$ cat config.mk
export PLATFORM = asap7
export DESIGN_NAME = down_timer
export DESIGN_NICKNAME = d
export VERILOG_FILES = /design/src/rtl/down_timer.sv
export SDC_FILE = /design/constraint.sdc
export NUM_CORES = 1
export LEC_CHECK = 0
export ABC_AREA = 1
export BUFFER_PORTS_ARGS = -buffer_cell BUFx3_ASAP7_75t_R
export CORE_ASPECT_RATIO = 1.75
export CORE_UTILIZATION = 58
export CORNER = TC
export DETAILED_ROUTE_END_ITERATION = 7
export PLACE_DENSITY = 0.88
export SLEW_MARGIN = 20
export SYNTH_ARGS = -nofsm -noshare
export SYNTH_HDL_FRONTEND = slang
export SYNTH_SLANG_ARGS = --single-unit
$ cat constraint.sdc
# times in ps, capacitances in fF
create_clock -name i_clk -period 375 [get_ports i_clk]
set_input_delay 56.25 -clock i_clk [delete_from_list [all_inputs] [get_ports i_clk]]
set_output_delay 56.25 -clock i_clk [all_outputs]
set_load 1 [all_outputs]
$ cat src/rtl/down_timer.sv
// down_timer: loadable down-counting timer with prescaler, one-shot/auto-reload modes and a
// registered terminal-count pulse. Defining DOWN_TIMER_IRQ_EN adds a sticky irq with irq_clr.
module down_timer #(
   parameter int WIDTH     = 8,
   parameter int PRE_WIDTH = 4
) (
`ifdef DOWN_TIMER_IRQ_EN
   input  logic                 i_irq_clr,
   output logic                 o_irq,
`endif
   input  logic                 i_clk,
   input  logic                 i_rst,
   input  logic                 i_wen,
   input  logic [WIDTH-1:0]     i_dat,
   input  logic                 i_start,
   input  logic                 i_stop,
   input  logic                 i_cen,
   input  logic [PRE_WIDTH-1:0] i_pre,
   input  logic                 i_auto,
   output logic [WIDTH-1:0]     o_cnt,
   output logic                 o_busy,
   output logic                 o_expired
);

   // state | meaning
   // IDLE  | stopped; cnt holds its last value
   // RUN   | counting down one step per prescaler tick
   typedef enum logic {
      S_IDLE = 1'b0,
      S_RUN  = 1'b1
   } state_t;

   state_t               r_state;
   state_t               w_state_nxt;
   logic [WIDTH-1:0]     r_ld;
   logic [WIDTH-1:0]     r_cnt;
   logic [WIDTH-1:0]     w_cnt_nxt;
   logic [WIDTH-1:0]     w_load_val;
   logic [PRE_WIDTH-1:0] r_psc;
   logic [PRE_WIDTH-1:0] w_psc_nxt;
   logic                 r_expired;
   logic                 w_expired_nxt;
   logic                 w_tick;

   // A write in the same cycle as start takes effect immediately for the start.
   assign w_load_val = i_wen ? i_dat : r_ld;
   // >= rather than == so lowering pre mid-count never skips a tick.
   assign w_tick     = (r_state == S_RUN) && i_cen && (r_psc >= i_pre);

   always_ff @(posedge i_clk or posedge i_rst) begin
      if (i_rst) begin
         r_state   <= S_IDLE;
         r_ld      <= '0;
         r_cnt     <= '0;
         r_psc     <= '0;
         r_expired <= 1'b0;
      end else begin
         r_state   <= w_state_nxt;
         r_cnt     <= w_cnt_nxt;
         r_psc     <= w_psc_nxt;
         r_expired <= w_expired_nxt;
         if (i_wen) begin
            r_ld <= i_dat;
         end
      end
   end

   always_comb begin
      w_state_nxt   = r_state;
      w_cnt_nxt     = r_cnt;
      w_psc_nxt     = r_psc;
      w_expired_nxt = 1'b0;
      case (r_state)
         S_IDLE: begin
            if (i_stop) begin
               w_psc_nxt = '0;
            end else if (i_start) begin
               w_psc_nxt = '0;
               w_cnt_nxt = w_load_val;
               if (w_load_val != '0) begin
                  w_state_nxt = S_RUN;
               end else begin
                  w_expired_nxt = 1'b1;
               end
            end
         end
         S_RUN: begin
            if (i_stop) begin
               w_state_nxt = S_IDLE;
               w_psc_nxt   = '0;
            end else if (i_start) begin
               w_psc_nxt = '0;
               w_cnt_nxt = w_load_val;
               if (w_load_val == '0) begin
                  w_state_nxt   = S_IDLE;
                  w_expired_nxt = 1'b1;
               end
            end else if (w_tick) begin
               w_psc_nxt = '0;
               if (r_cnt > WIDTH'(1)) begin
                  w_cnt_nxt = r_cnt - WIDTH'(1);
               end else if (r_cnt == WIDTH'(1)) begin
                  w_expired_nxt = 1'b1;
                  if (i_auto && (r_ld != '0)) begin
                     w_cnt_nxt = r_ld;
                  end else begin
                     w_cnt_nxt   = '0;
                     w_state_nxt = S_IDLE;
                  end
               end
            end else if (i_cen) begin
               w_psc_nxt = r_psc + PRE_WIDTH'(1);
            end
         end
         default: begin
            w_state_nxt = S_IDLE;
         end
      endcase
   end

   assign o_cnt     = r_cnt;
   assign o_busy    = (r_state == S_RUN);
   assign o_expired = r_expired;

`ifdef DOWN_TIMER_IRQ_EN
   logic r_irq;
   logic w_irq_set;

   // Set is seen on the terminal edge and through the following pulse cycle, so a clear
   // overlapping either one loses to the set.
   assign w_irq_set = w_expired_nxt | r_expired;

   always_ff @(posedge i_clk or posedge i_rst) begin
      if (i_rst) begin
         r_irq <= 1'b0;
      end else if (w_irq_set) begin
         r_irq <= 1'b1;
      end else if (i_irq_clr) begin
         r_irq <= 1'b0;
      end
   end

   assign o_irq = r_irq;
`endif

endmodule

==> impl_metrics.csv, run 1 <==
group,metric,value,unit
floorplanning,die_y,11.1,µm
cells_and_area,nNetsFinal,288,
run,drv_cap,0,
timing,clock_skew,4.86,ps
power_and_ir_drop,p_int,0.117,mW
clock_tree,cts_setup_buffers,0,
yosys,synth_comb_area_leader,"simple AND/OR/NAND/NOR gates",
power_and_ir_drop,power,0.215,mW
yosys,yosys_warnings,1,
grt,grt_max_degree,23,
setup_path,reg2reg_to,"o_cnt[4]",
yosys,netlist_area,27.7,µm²
setup_path,cp_num_buf_inv,2,
clock_tree,cts_sinks,22,
placement,place_hpwl,434,µm
clock_tree,htreeDepth,1,
timing,setup_tns,0,ps
grt,m4_usage,0.0154,
power_and_ir_drop,switching_share,0.457,
power_and_ir_drop,powerDensity,6650,nW/µm²
setup_path,startpoint_type,"flip-flop",
timing,maxSlewViolCount,0,
route,vias,1912,
route,drt-initial-drc-count,32,
setup_path,path_common_cell,"NOR2x2",
setup_path,slowest_delay,90,ps
cells_and_area,antenna_cells,0,
yosys,synth_top_area_frac,0.301,
timing,slew_headroom,0.414,
route,vias_per_cell,5.74,
placement,dpl_cell_area,32.1,µm²
cells_and_area,areaGrowthSynthToFinish,16.5,%
placement,gp_congestion,0.499,
power_and_ir_drop,p_sw,0.0982,mW
floorplanning,initial_core_util,0.600,
grt,grtUsagem3,0.190,
setup_path,path_class,"flip-flop to flip-flop",
timing,finalCritPeriodShare,0.770,
setup_path,crit_chain,"NAND2x2, NOR2x2, AO21x1, AOI21x1, INVx4, NOR2x2, INVx5, OAI21x1",
setup_path,cp-startpoint,"o_cnt[0]",
power_and_ir_drop,vdd_drop_max,3330,µV
hold_path,holdPathStages,2,
clock_tree,cts_tree,"done",
setup_path,cp.arrival,321,ps
timing,whs,15.6,ps
timing,setup_ws,86.4,ps
clock_tree,clock_latency,48,ps
clock_tree,postCtsResizedCells,0,
power_and_ir_drop,combPwrFrac,0.520,
timing,fmax,3470,MHz
hold_path,hp-class,"input pin to flip-flop",
power_and_ir_drop,clkPwrFrac,0.130,
clock_tree,cts.clk_slew.worst_paths,36,ps
setup_path,end_kind,"flip-flop",
yosys,synth_compound_area_frac,0.250,
timing,final-hold-violation-count,0,
setup_path,endpoint,"o_cnt[4]",
route,wl_per_cell,1.49,µm
cells_and_area,n_fill_cell,264,
route,ant_nets,0,
timing,tightest_slew,188,ps
yosys,async_reset_ff_frac,1.00,
clock_tree,cts_root_buffer,"BUFx2",
yosys,synth_cell_types,26,
run_status,outcome,"finished, final reports clean",
grt,grt_util_all_layers,0.0792,
grt,grt_pass1_vias,1874,
placement,portBuffers,28,
yosys,synth-xor-area-share,0.0521,
route,wirelength,497,µm
floorplanning,die-area,80.5,µm²
route,route.detailed.drc,0,
clock_tree,clock_path_buffers,2,
power_and_ir_drop,seqPwrFrac,0.350,
setup_path,required,408,ps
clock_tree,cts.hold.buffers_added,0,
yosys,synth_common_cells,"29 x NAND2x1, 29 x NOR2x1, 27 x OAI21x1, 24 x INVx1, 22 x DFFASRHQNx1",
timing,setup_viol,0,
setup_path,r2r_cells,8,
yosys,synth_top_area_cell,"DFFASRHQNx1",
floorplanning,floorplan.rows,33,
grt,grt_pass1_wl,812,µm
timing,rsz0062_at_grt,"false",
yosys,ys_ff_latch,22,
yosys,syn_inst,225,
yosys,synth_flop_cell,"DFFASRHQNx1",
floorplanning,boundaryPins,29,
yosys,yosysSeqAreaShare,0.301,
grt,m2_usage,0.143,
setup_path,cp_slowest_cell,"DFFASRHQNx1",
power_and_ir_drop,p_leak,20.8,nW
setup_path,crit_fanout,8,
yosys,synthTopCellsByArea,"DFFASRHQNx1 30%, OAI21x1 11%, NAND2x1 9.1%",
floorplanning,core-area,46.2,µm²
grt,gr-max-usage-layer,"M3",
setup_path,crit_family,"flip-flops",
yosys,synth_simple_gate_area_frac,0.303,
placement,dpl_worst_slack,88.0,ps
route,drt_first_pass_iters,2,
clock_tree,cts_buffers,3,
timing,finalCriticalPeriod,289,ps
setup_path,r2r_setup_slack,86,ps
cells_and_area,drive_above_1_share,0.243,
yosys,syn_avg_cell_area,0.123,µm²
setup_path,rr_startpoint,"o_cnt[0]",
setup_path,path_depth,8,
cells_and_area,finish.instance_area,32.3,µm²
yosys,yosys.area_share.adder,0,
grt,gr-total-overflow,0,
floorplanning,die_w,7.23,µm
==> sequential cells by signal (all words and copies together) (netlist names) <==
signal     cells
o_expired      1
r_psc          4
r_ld           8
o_cnt          8
o_busy         1
==> final cells by class <==
class / count / area [µm²] / area share
Sequential cell: 22 / 8.34 / 0.258
Multi-Input combinational cell: 160 / 16.8 / 0.519
Tap cell: 66 / 1.92 / 0.0596
Tie cell: 22 / 0.962 / 0.0298
Clock buffer: 3 / 0.219 / 0.00677
Inverter: 30 / 1.47 / 0.0456
Timing Repair Buffer: 30 / 2.62 / 0.0812
==> cell usage in the layout (no fill, tap or decap) <==
cell         Yosys  routed
OR3x1            3       3
INVx2            4       4
NAND3x1          5       5
OR4x1            2       2
NOR2x2           2       2
OAI21x1         27      27
OR2x2            2       2
INVx4            1       1
XOR2x2           6       6
DFFASRHQNx1     22      22
NOR3x1           1       1
TIEHIx1          1      22
NAND2x2          2       2
BUFx3            1      30
AOI21x1         21      21
OA21x2           1       1
AND3x1           3       3
NOR2x1          29      29
INVx5            1       1
INVx1           24      24
AO21x1          14      14
BUFx2            8       3
XNOR2x2          3       3
AND2x2          10      10
NAND2x1         29      29
==> metrics by stage <==
step | std cells | utilization
5_1_grt | 333 | 0.699
3_3_place_gp | 330 | 0.695
4_1_cts | 333 | 0.699
6_report | 333 | 0.699
2_1_floorplan | 246 | -
3_5_place_dp | 330 | 0.695
==> worst register-to-register path, stage delays in order, from the launching register on <==
cell         delay (ps)
DFFASRHQNx1          90
NAND2x2              30
NOR2x2               25
AO21x1               30
AOI21x1              24
INVx4                22
NOR2x2               21
INVx5                16
OAI21x1              16
==> power groups by stage <==
stage	clock network [mW]	logic (mW)	registers, mW
6_report	0.0279	0.112	0.0752
5_1_grt	0.0299	0.117	0.0761
4_1_cts	0.0283	0.112	0.0753
3_5_place_dp	0	0.112	0.0772
3_3_place_gp	0	0.111	0.0769
2_1_floorplan	0	0.0917	0.0757
==> how the worst min path moves through the flow <==
stage / start / end
after floorplan: i_stop / o_expired
after global placement: i_stop / o_expired
after detailed placement: i_stop / o_expired
after CTS: i_stop / o_expired
after global routing: i_stop / o_expired
final: i_stop / o_expired
==> cells by family (layout without fill, tap and decap cells) <==
kind of cell / count (synthesis) / in the layout
AND/OR/NAND/NOR: 88 / 88
AO/OA/AOI/OAI: 63 / 63
buffers and inverters: 42 / 63
flip-flops: 22 / 22
XOR/XNOR: 9 / 9
other: 1 / 22
==> routing by layer <==
metal | vias up | wire, µm | part of all wire
M1 | 773 | - | -
M2 | 1036 | 148 | 0.30
M3 | 80 | 295 | 0.59
M4 | 23 | 30 | 0.060
M5 | 0 | 23 | 0.046
M6 | 0 | 0 | 0
M7 | - | 0 | 0
No activity file was read; power rests on OpenSTA's default activity.
==> run 2, diff against run 1 <==
--- a/config.mk
+++ b/config.mk
@@ -8,10 +8,10 @@
 export ABC_AREA = 1
 export BUFFER_PORTS_ARGS = -buffer_cell BUFx3_ASAP7_75t_R
 export CORE_ASPECT_RATIO = 1.75
-export CORE_UTILIZATION = 58
+export CORE_UTILIZATION = 53
 export CORNER = TC
 export DETAILED_ROUTE_END_ITERATION = 7
-export PLACE_DENSITY = 0.88
+export PLACE_DENSITY = 0.85
 export SLEW_MARGIN = 20
 export SYNTH_ARGS = -nofsm -noshare
 export SYNTH_HDL_FRONTEND = slang
==> constraint.sdc (replaced) <==
# times in ps, capacitances in fF
create_clock -name i_clk -period 250 [get_ports i_clk]
set_input_delay 37.5 -clock i_clk [delete_from_list [all_inputs] [get_ports i_clk]]
set_output_delay 37.5 -clock i_clk [all_outputs]
set_load 1 [all_outputs]
==> run 2 against run 1 <==
  * The flow now finishes with violations (setup timing)
  * Critical path type unchanged
  * Utilization rose by 0.22 points
  * Sequential power rose by 45%
  * Combinational power rose by 86%
  * Cell count rose by 11%
  * Die area rose by 7.2%
  * Largest power group unchanged
  * Via count rose by 9.0%
  * Global-route usage rose by 0.19 points
  * Critical endpoint unchanged
==> impl_metrics.csv, run 2 (same netlist as run 1, synthesis figures left out) <==
group,metric,value,unit
run_status,outcome,"finished, violations left",
run_status,violations,"setup timing",
route,routedLengthm2,160,µm
clock_tree,cts.clk_slew.worst_paths,40,ps
cells_and_area,final_common_cell,"BUFx3",
hold_path,hp-class,"input pin to flip-flop",
cells_and_area,n_fill_cell,286,
power_and_ir_drop,vdd_drop_max,6010,µV
route,wirelength,547,µm
timing,final-hold-violation-count,0,
clock_tree,clock_latency,50,ps
timing,maxSlewViolCount,0,
cells_and_area,areaGrowthSynthToFinish,29.1,%
timing,setup_ws,-8.15,ps
power_and_ir_drop,p_leak,26.2,nW
setup_path,startpoint_type,"flip-flop",
grt,grt_pass1_vias,2147,
route,vias_per_cell,5.64,
floorplanning,die_y,11.6,µm
floorplanning,floorplan.rows,35,
clock_tree,cts_sinks,22,
grt,gr-total-overflow,0,
setup_path,required,284,ps
route,vias,2085,
setup_path,r2r_setup_slack,-8,ps
floorplanning,die-area,86.4,µm²
power_and_ir_drop,power,0.376,mW
timing,finalCriticalPeriod,258,ps
route,wl_m4,25,µm
placement,gp_congestion,0.511,
grt,grt_util_all_layers,0.0811,
run,drv_cap,0,
timing,rsz0062_at_grt,"true",
route,wl_per_cell,1.48,µm
cells_and_area,drive_above_1_share,0.330,
placement,place_hpwl,454,µm
clock_tree,clock_path_buffers,2,
placement,portBuffers,28,
clock_tree,htreeDepth,1,
timing,tightest_slew,197,ps
timing,fmax,3870,MHz
timing,slew_headroom,0.384,
power_and_ir_drop,powerDensity,10500,nW/µm²
timing,setup_tns,-42.3,ps
placement,dpl_worst_slack,-8.51,ps
floorplanning,initial_core_util,0.543,
grt,grt_pass1_wl,909,µm
setup_path,end_kind,"flip-flop",
timing,finalCritPeriodShare,1.03,
route,route.detailed.drc,0,
clock_tree,cts_buffers,3,
route,ant_nets,0,
setup_path,crit_fanout,5,
setup_path,path_class,"flip-flop to flip-flop",
route,drt_first_pass_iters,2,
route,m3_length,335,µm
cells_and_area,antenna_cells,0,
floorplanning,die_w,7.47,µm
grt,grt_max_degree,23,
cells_and_area,postLayoutCoreUtil,0.702,
floorplanning,core-area,51.0,µm²
route,drt-initial-drc-count,35,
clock_tree,cts_tree,"done",
setup_path,cp.arrival,292,ps
clock_tree,cts_root_buffer,"BUFx2",
cells_and_area,nNetsFinal,320,
floorplanning,boundaryPins,29,
cells_and_area,mostFrequentLayoutCells,"55 x BUFx3, 29 x NOR2x1, 28 x NAND2x1",
timing,setup_viol,8,
timing,clock_skew,4.97,ps
==> run 2: cell types whose count changed in the layout (fill, tap and decap cells not counted) <==
cell and delta:
BUFx3 +25, BUFx6f +6, BUFx2 +1, BUFx8 +1, INVx2 -1, INVx3 +1
NAND2x1 -1, NAND2x2 +1
==> run 2: worst paths after layout <==
check,from,endpoint,cells after the start
max in group asynchronous,i_rst,o_cnt[3],2
min reg2reg,r_ld[5],o_cnt[5],3
min,i_dat[3],r_ld[3],2
max reg2reg,o_cnt[1],o_cnt[4],8
max,o_cnt[1],o_cnt[4],8
min in group asynchronous,i_rst,r_ld[2],2
==> run 2: timing repair <==
item / CTS / global route
hold endpoints to repair: 1 / 0
pin swaps: 9 / 7
endpoints found under the setup margin: 9 / 13
hold buffers: 1 / 0
setup buffers: 3 / 4
resized for setup: 3 / 2
cloned: 0 / 0
==> run 2: power breakdown <==
| part | switching, mW | internal, mW | total [mW] |
|---|---|---|---|
| sequential | 0.0156 | 0.0936 | 0.109 |
| combinational | 0.110 | 0.0980 | 0.208 |
| clock | 0.0331 | 0.0258 | 0.0590 |
| total | 0.159 | 0.217 | 0.376 |
==> run 2: layout make-up <==
class | instances | area (µm²) | share of cell area
Clock buffer | 4 | 0.394 | 0.0110
Sequential cell | 22 | 8.34 | 0.233
Timing Repair Buffer | 62 | 5.76 | 0.161
Multi-Input combinational cell | 160 | 16.8 | 0.470
Tie cell | 22 | 0.962 | 0.0269
Tap cell | 70 | 2.04 | 0.0570
Inverter | 30 | 1.49 | 0.0415
==> run 2: routing by layer <==
metal  track usage  part of all wire
M6               0                 0
M4          0.0112             0.046
M7               0                 0
M3           0.206              0.61
M5          0.0323             0.048
M2           0.137              0.29
==> run 2: critical path: stages, from the launching register on <==
cell	delay [ps]
DFFASRHQNx1	88
NAND2x2	29
NOR2x2	18
BUFx6f	22
XOR2x2	33
NAND2x1	10
NAND2x1	16
AOI21x1	12
OAI21x1	13
==> run 2: stage by stage <==
stage	instances	hold WS, ps	cell area (µm²)
floorplan	246	32.1	28.6
global placement	358	53.7	34.4
detailed placement	358	54.0	34.4
CTS	366	5.15	35.3
global route	370	2.74	35.8
finish	370	5.94	35.8
==> run 3, diff against run 2 <==
==> constraint.sdc (replaced) <==
# times in ps, capacitances in fF
create_clock -name i_clk -period 225 [get_ports i_clk]
set_input_delay 33.75 -clock i_clk [delete_from_list [all_inputs] [get_ports i_clk]]
set_output_delay 33.75 -clock i_clk [all_outputs]
set_load 1 [all_outputs]
==> run 3 against run 2 <==
  * The run still ends with setup timing unresolved
  * Hold slack worse by 4.4 ps
  * Global-route usage is 0.13 points lower
  * First-iteration DRC count is 63% lower
  * Die area stayed put
  * Combinational power is 27% higher
  * Via count is 3.1% higher
  * Sequential power is 10% higher
  * Largest power group unchanged
==> impl_metrics.csv, run 3 (same netlist as run 1, synthesis figures left out) <==
group,metric,value,unit
run_status,outcome,"finished, violations left",
run_status,violations,"setup timing",
timing,setup_viol,16,
floorplanning,die-area,86.4,µm²
setup_path,r2r_cells,8,
cells_and_area,finish.instance_area,38.2,µm²
setup_path,startpoint_type,"flip-flop",
setup_path,cp-startpoint,"o_cnt[0]",
grt,grt_pass1_wl,912,µm
route,route.detailed.drc,0,
grt,m4_usage,0.0145,
setup_path,required,258,ps
clock_tree,cts_tree,"done",
power_and_ir_drop,p_leak,29.8,nW
setup_path,crit_fanout,7,
route,vias,2150,
timing,slew_headroom,0.778,
floorplanning,boundaryPins,29,
placement,placed_cells,366,
route,ant_nets,0,
route,drt-initial-drc-count,13,
clock_tree,clock_path_buffers,2,
floorplanning,core-area,51.0,µm²
grt,grt_max_degree,23,
clock_tree,htreeDepth,1,
hold_path,hp-class,"input pin to asynchronous set/reset pin",
cells_and_area,antenna_cells,0,
placement,gp_congestion,0.497,
cells_and_area,n_fill_cell,273,
timing,setup_ws,-31.4,ps
setup_path,endpoint,"o_cnt[1]",
setup_path,rr_startpoint,"o_cnt[0]",
setup_path,path_class,"flip-flop to flip-flop",
clock_tree,clock_latency,49,ps
floorplanning,die_y,11.6,µm
timing,fmax,3900,MHz
clock_tree,cts_sinks,22,
grt,gr-total-overflow,0,
setup_path,end_kind,"flip-flop",
power_and_ir_drop,powerDensity,11400,nW/µm²
route,wirelength,547,µm
grt,m2_usage,0.136,
route,wl_per_cell,1.40,µm
run,drv_cap,0,
timing,rsz0062_at_grt,"true",
grt,grt_util_all_layers,0.0798,
setup_path,r2r_setup_slack,-31,ps
cells_and_area,final_common_cell,"BUFx3",
placement,dpl_cell_area,35.5,µm²
cells_and_area,postLayoutCoreUtil,0.749,
timing,final-hold-violation-count,0,
placement,place_hpwl,450,µm
power_and_ir_drop,power,0.437,mW
power_and_ir_drop,vdd_drop_max,5970,µV
timing,finalCriticalPeriod,256,ps
clock_tree,cts_buffers,3,
setup_path,cp.arrival,289,ps
timing,maxSlewViolCount,0,
timing,clock_skew,4.96,ps
cells_and_area,instances_no_fill,392,
cells_and_area,drive_above_1_share,0.398,
cells_and_area,areaGrowthSynthToFinish,37.8,%
floorplanning,die_w,7.47,µm
timing,finalCritPeriodShare,1.14,
grt,grtUsagem3,0.201,
setup_path,reg2reg_to,"o_cnt[1]",
clock_tree,cts.clk_slew.worst_paths,40,ps
route,drt_first_pass_iters,2,
floorplanning,initial_core_util,0.543,
clock_tree,cts_root_buffer,"BUFx2",
grt,gr-max-usage-layer,"M3",
cells_and_area,mostFrequentLayoutCells,"69 x BUFx3, 28 x NOR2x1, 27 x NAND2x1, 27 x OAI21x1",
placement,portBuffers,28,
cells_and_area,nNetsFinal,342,
grt,grt_pass1_vias,2206,
floorplanning,floorplan.rows,35,
route,vias_per_cell,5.48,
timing,tightest_slew,71.1,ps
placement,dpl_worst_slack,-26.8,ps
[run 3: layout make-up]
cell class                      instances  area, µm²  share of cell area
Multi-Input combinational cell        160       17.1               0.447
Tie cell                               22      0.962              0.0252
Sequential cell                        22       8.34               0.218
Clock inverter                          1     0.0729             0.00191
Tap cell                               70       2.04              0.0534
Inverter                               30       1.57              0.0412
Timing Repair Buffer                   84       7.93               0.208
Clock buffer                            3      0.219             0.00572
[run 3: layer usage]
layer | wire, µm | part of all wire | up-vias
M1 | - | - | 881
M2 | 152 | 0.28 | 1145
M3 | 335 | 0.61 | 101
M4 | 37 | 0.068 | 23
M5 | 22 | 0.040 | 0
M6 | 0 | 0 | 0
M7 | 0 | 0 | -
[run 3: where the power goes]
part	switching [mW]	leakage, nW	internal (mW)
clock	0.0369	0.281	0.0157
combinational	0.131	25.9	0.133
sequential	0.0162	3.64	0.104
[run 3: worst min-delay path by stage]
stage | cells past startpoint | slack [ps] | to | start
after floorplan | 1 | 28 | o_expired | i_stop
after global placement | 2 | 52 | o_expired | i_stop
after detailed placement | 2 | 51 | o_expired | i_stop
after CTS | 2 | 0.9 | r_ld[0] | i_dat[0]
after global routing | 2 | 0.006 | r_ld[3] | i_dat[3]
final | 3 | 2 | r_ld[5] | i_rst
[run 3: repair_timing]
item	CTS	global route
resized for setup	9	4
hold endpoints to repair	2	2
setup endpoints to repair	18	20
pin swaps	12	7
setup buffers	11	9
hold buffers	2	2
[run 3: critical path, stage by stage (launching register included)]
cell and delay (ps):
DFFASRHQNx1 83, BUFx3 30, NOR2x1 12, NAND2x1 15, AOI21x1 20, BUFx6f 25
AND3x1 29, OAI21x1 12, OAI21x1 13
[run 3: metrics by stage]
step / hold slack (ps) / setup TNS (ps)
after floorplan: 28.4 / -358
after global placement: 52.1 / -219
after detailed placement: 51.0 / -272
after CTS: 0.929 / -323
after global routing: 0.00566 / -446
final: 1.58 / -323
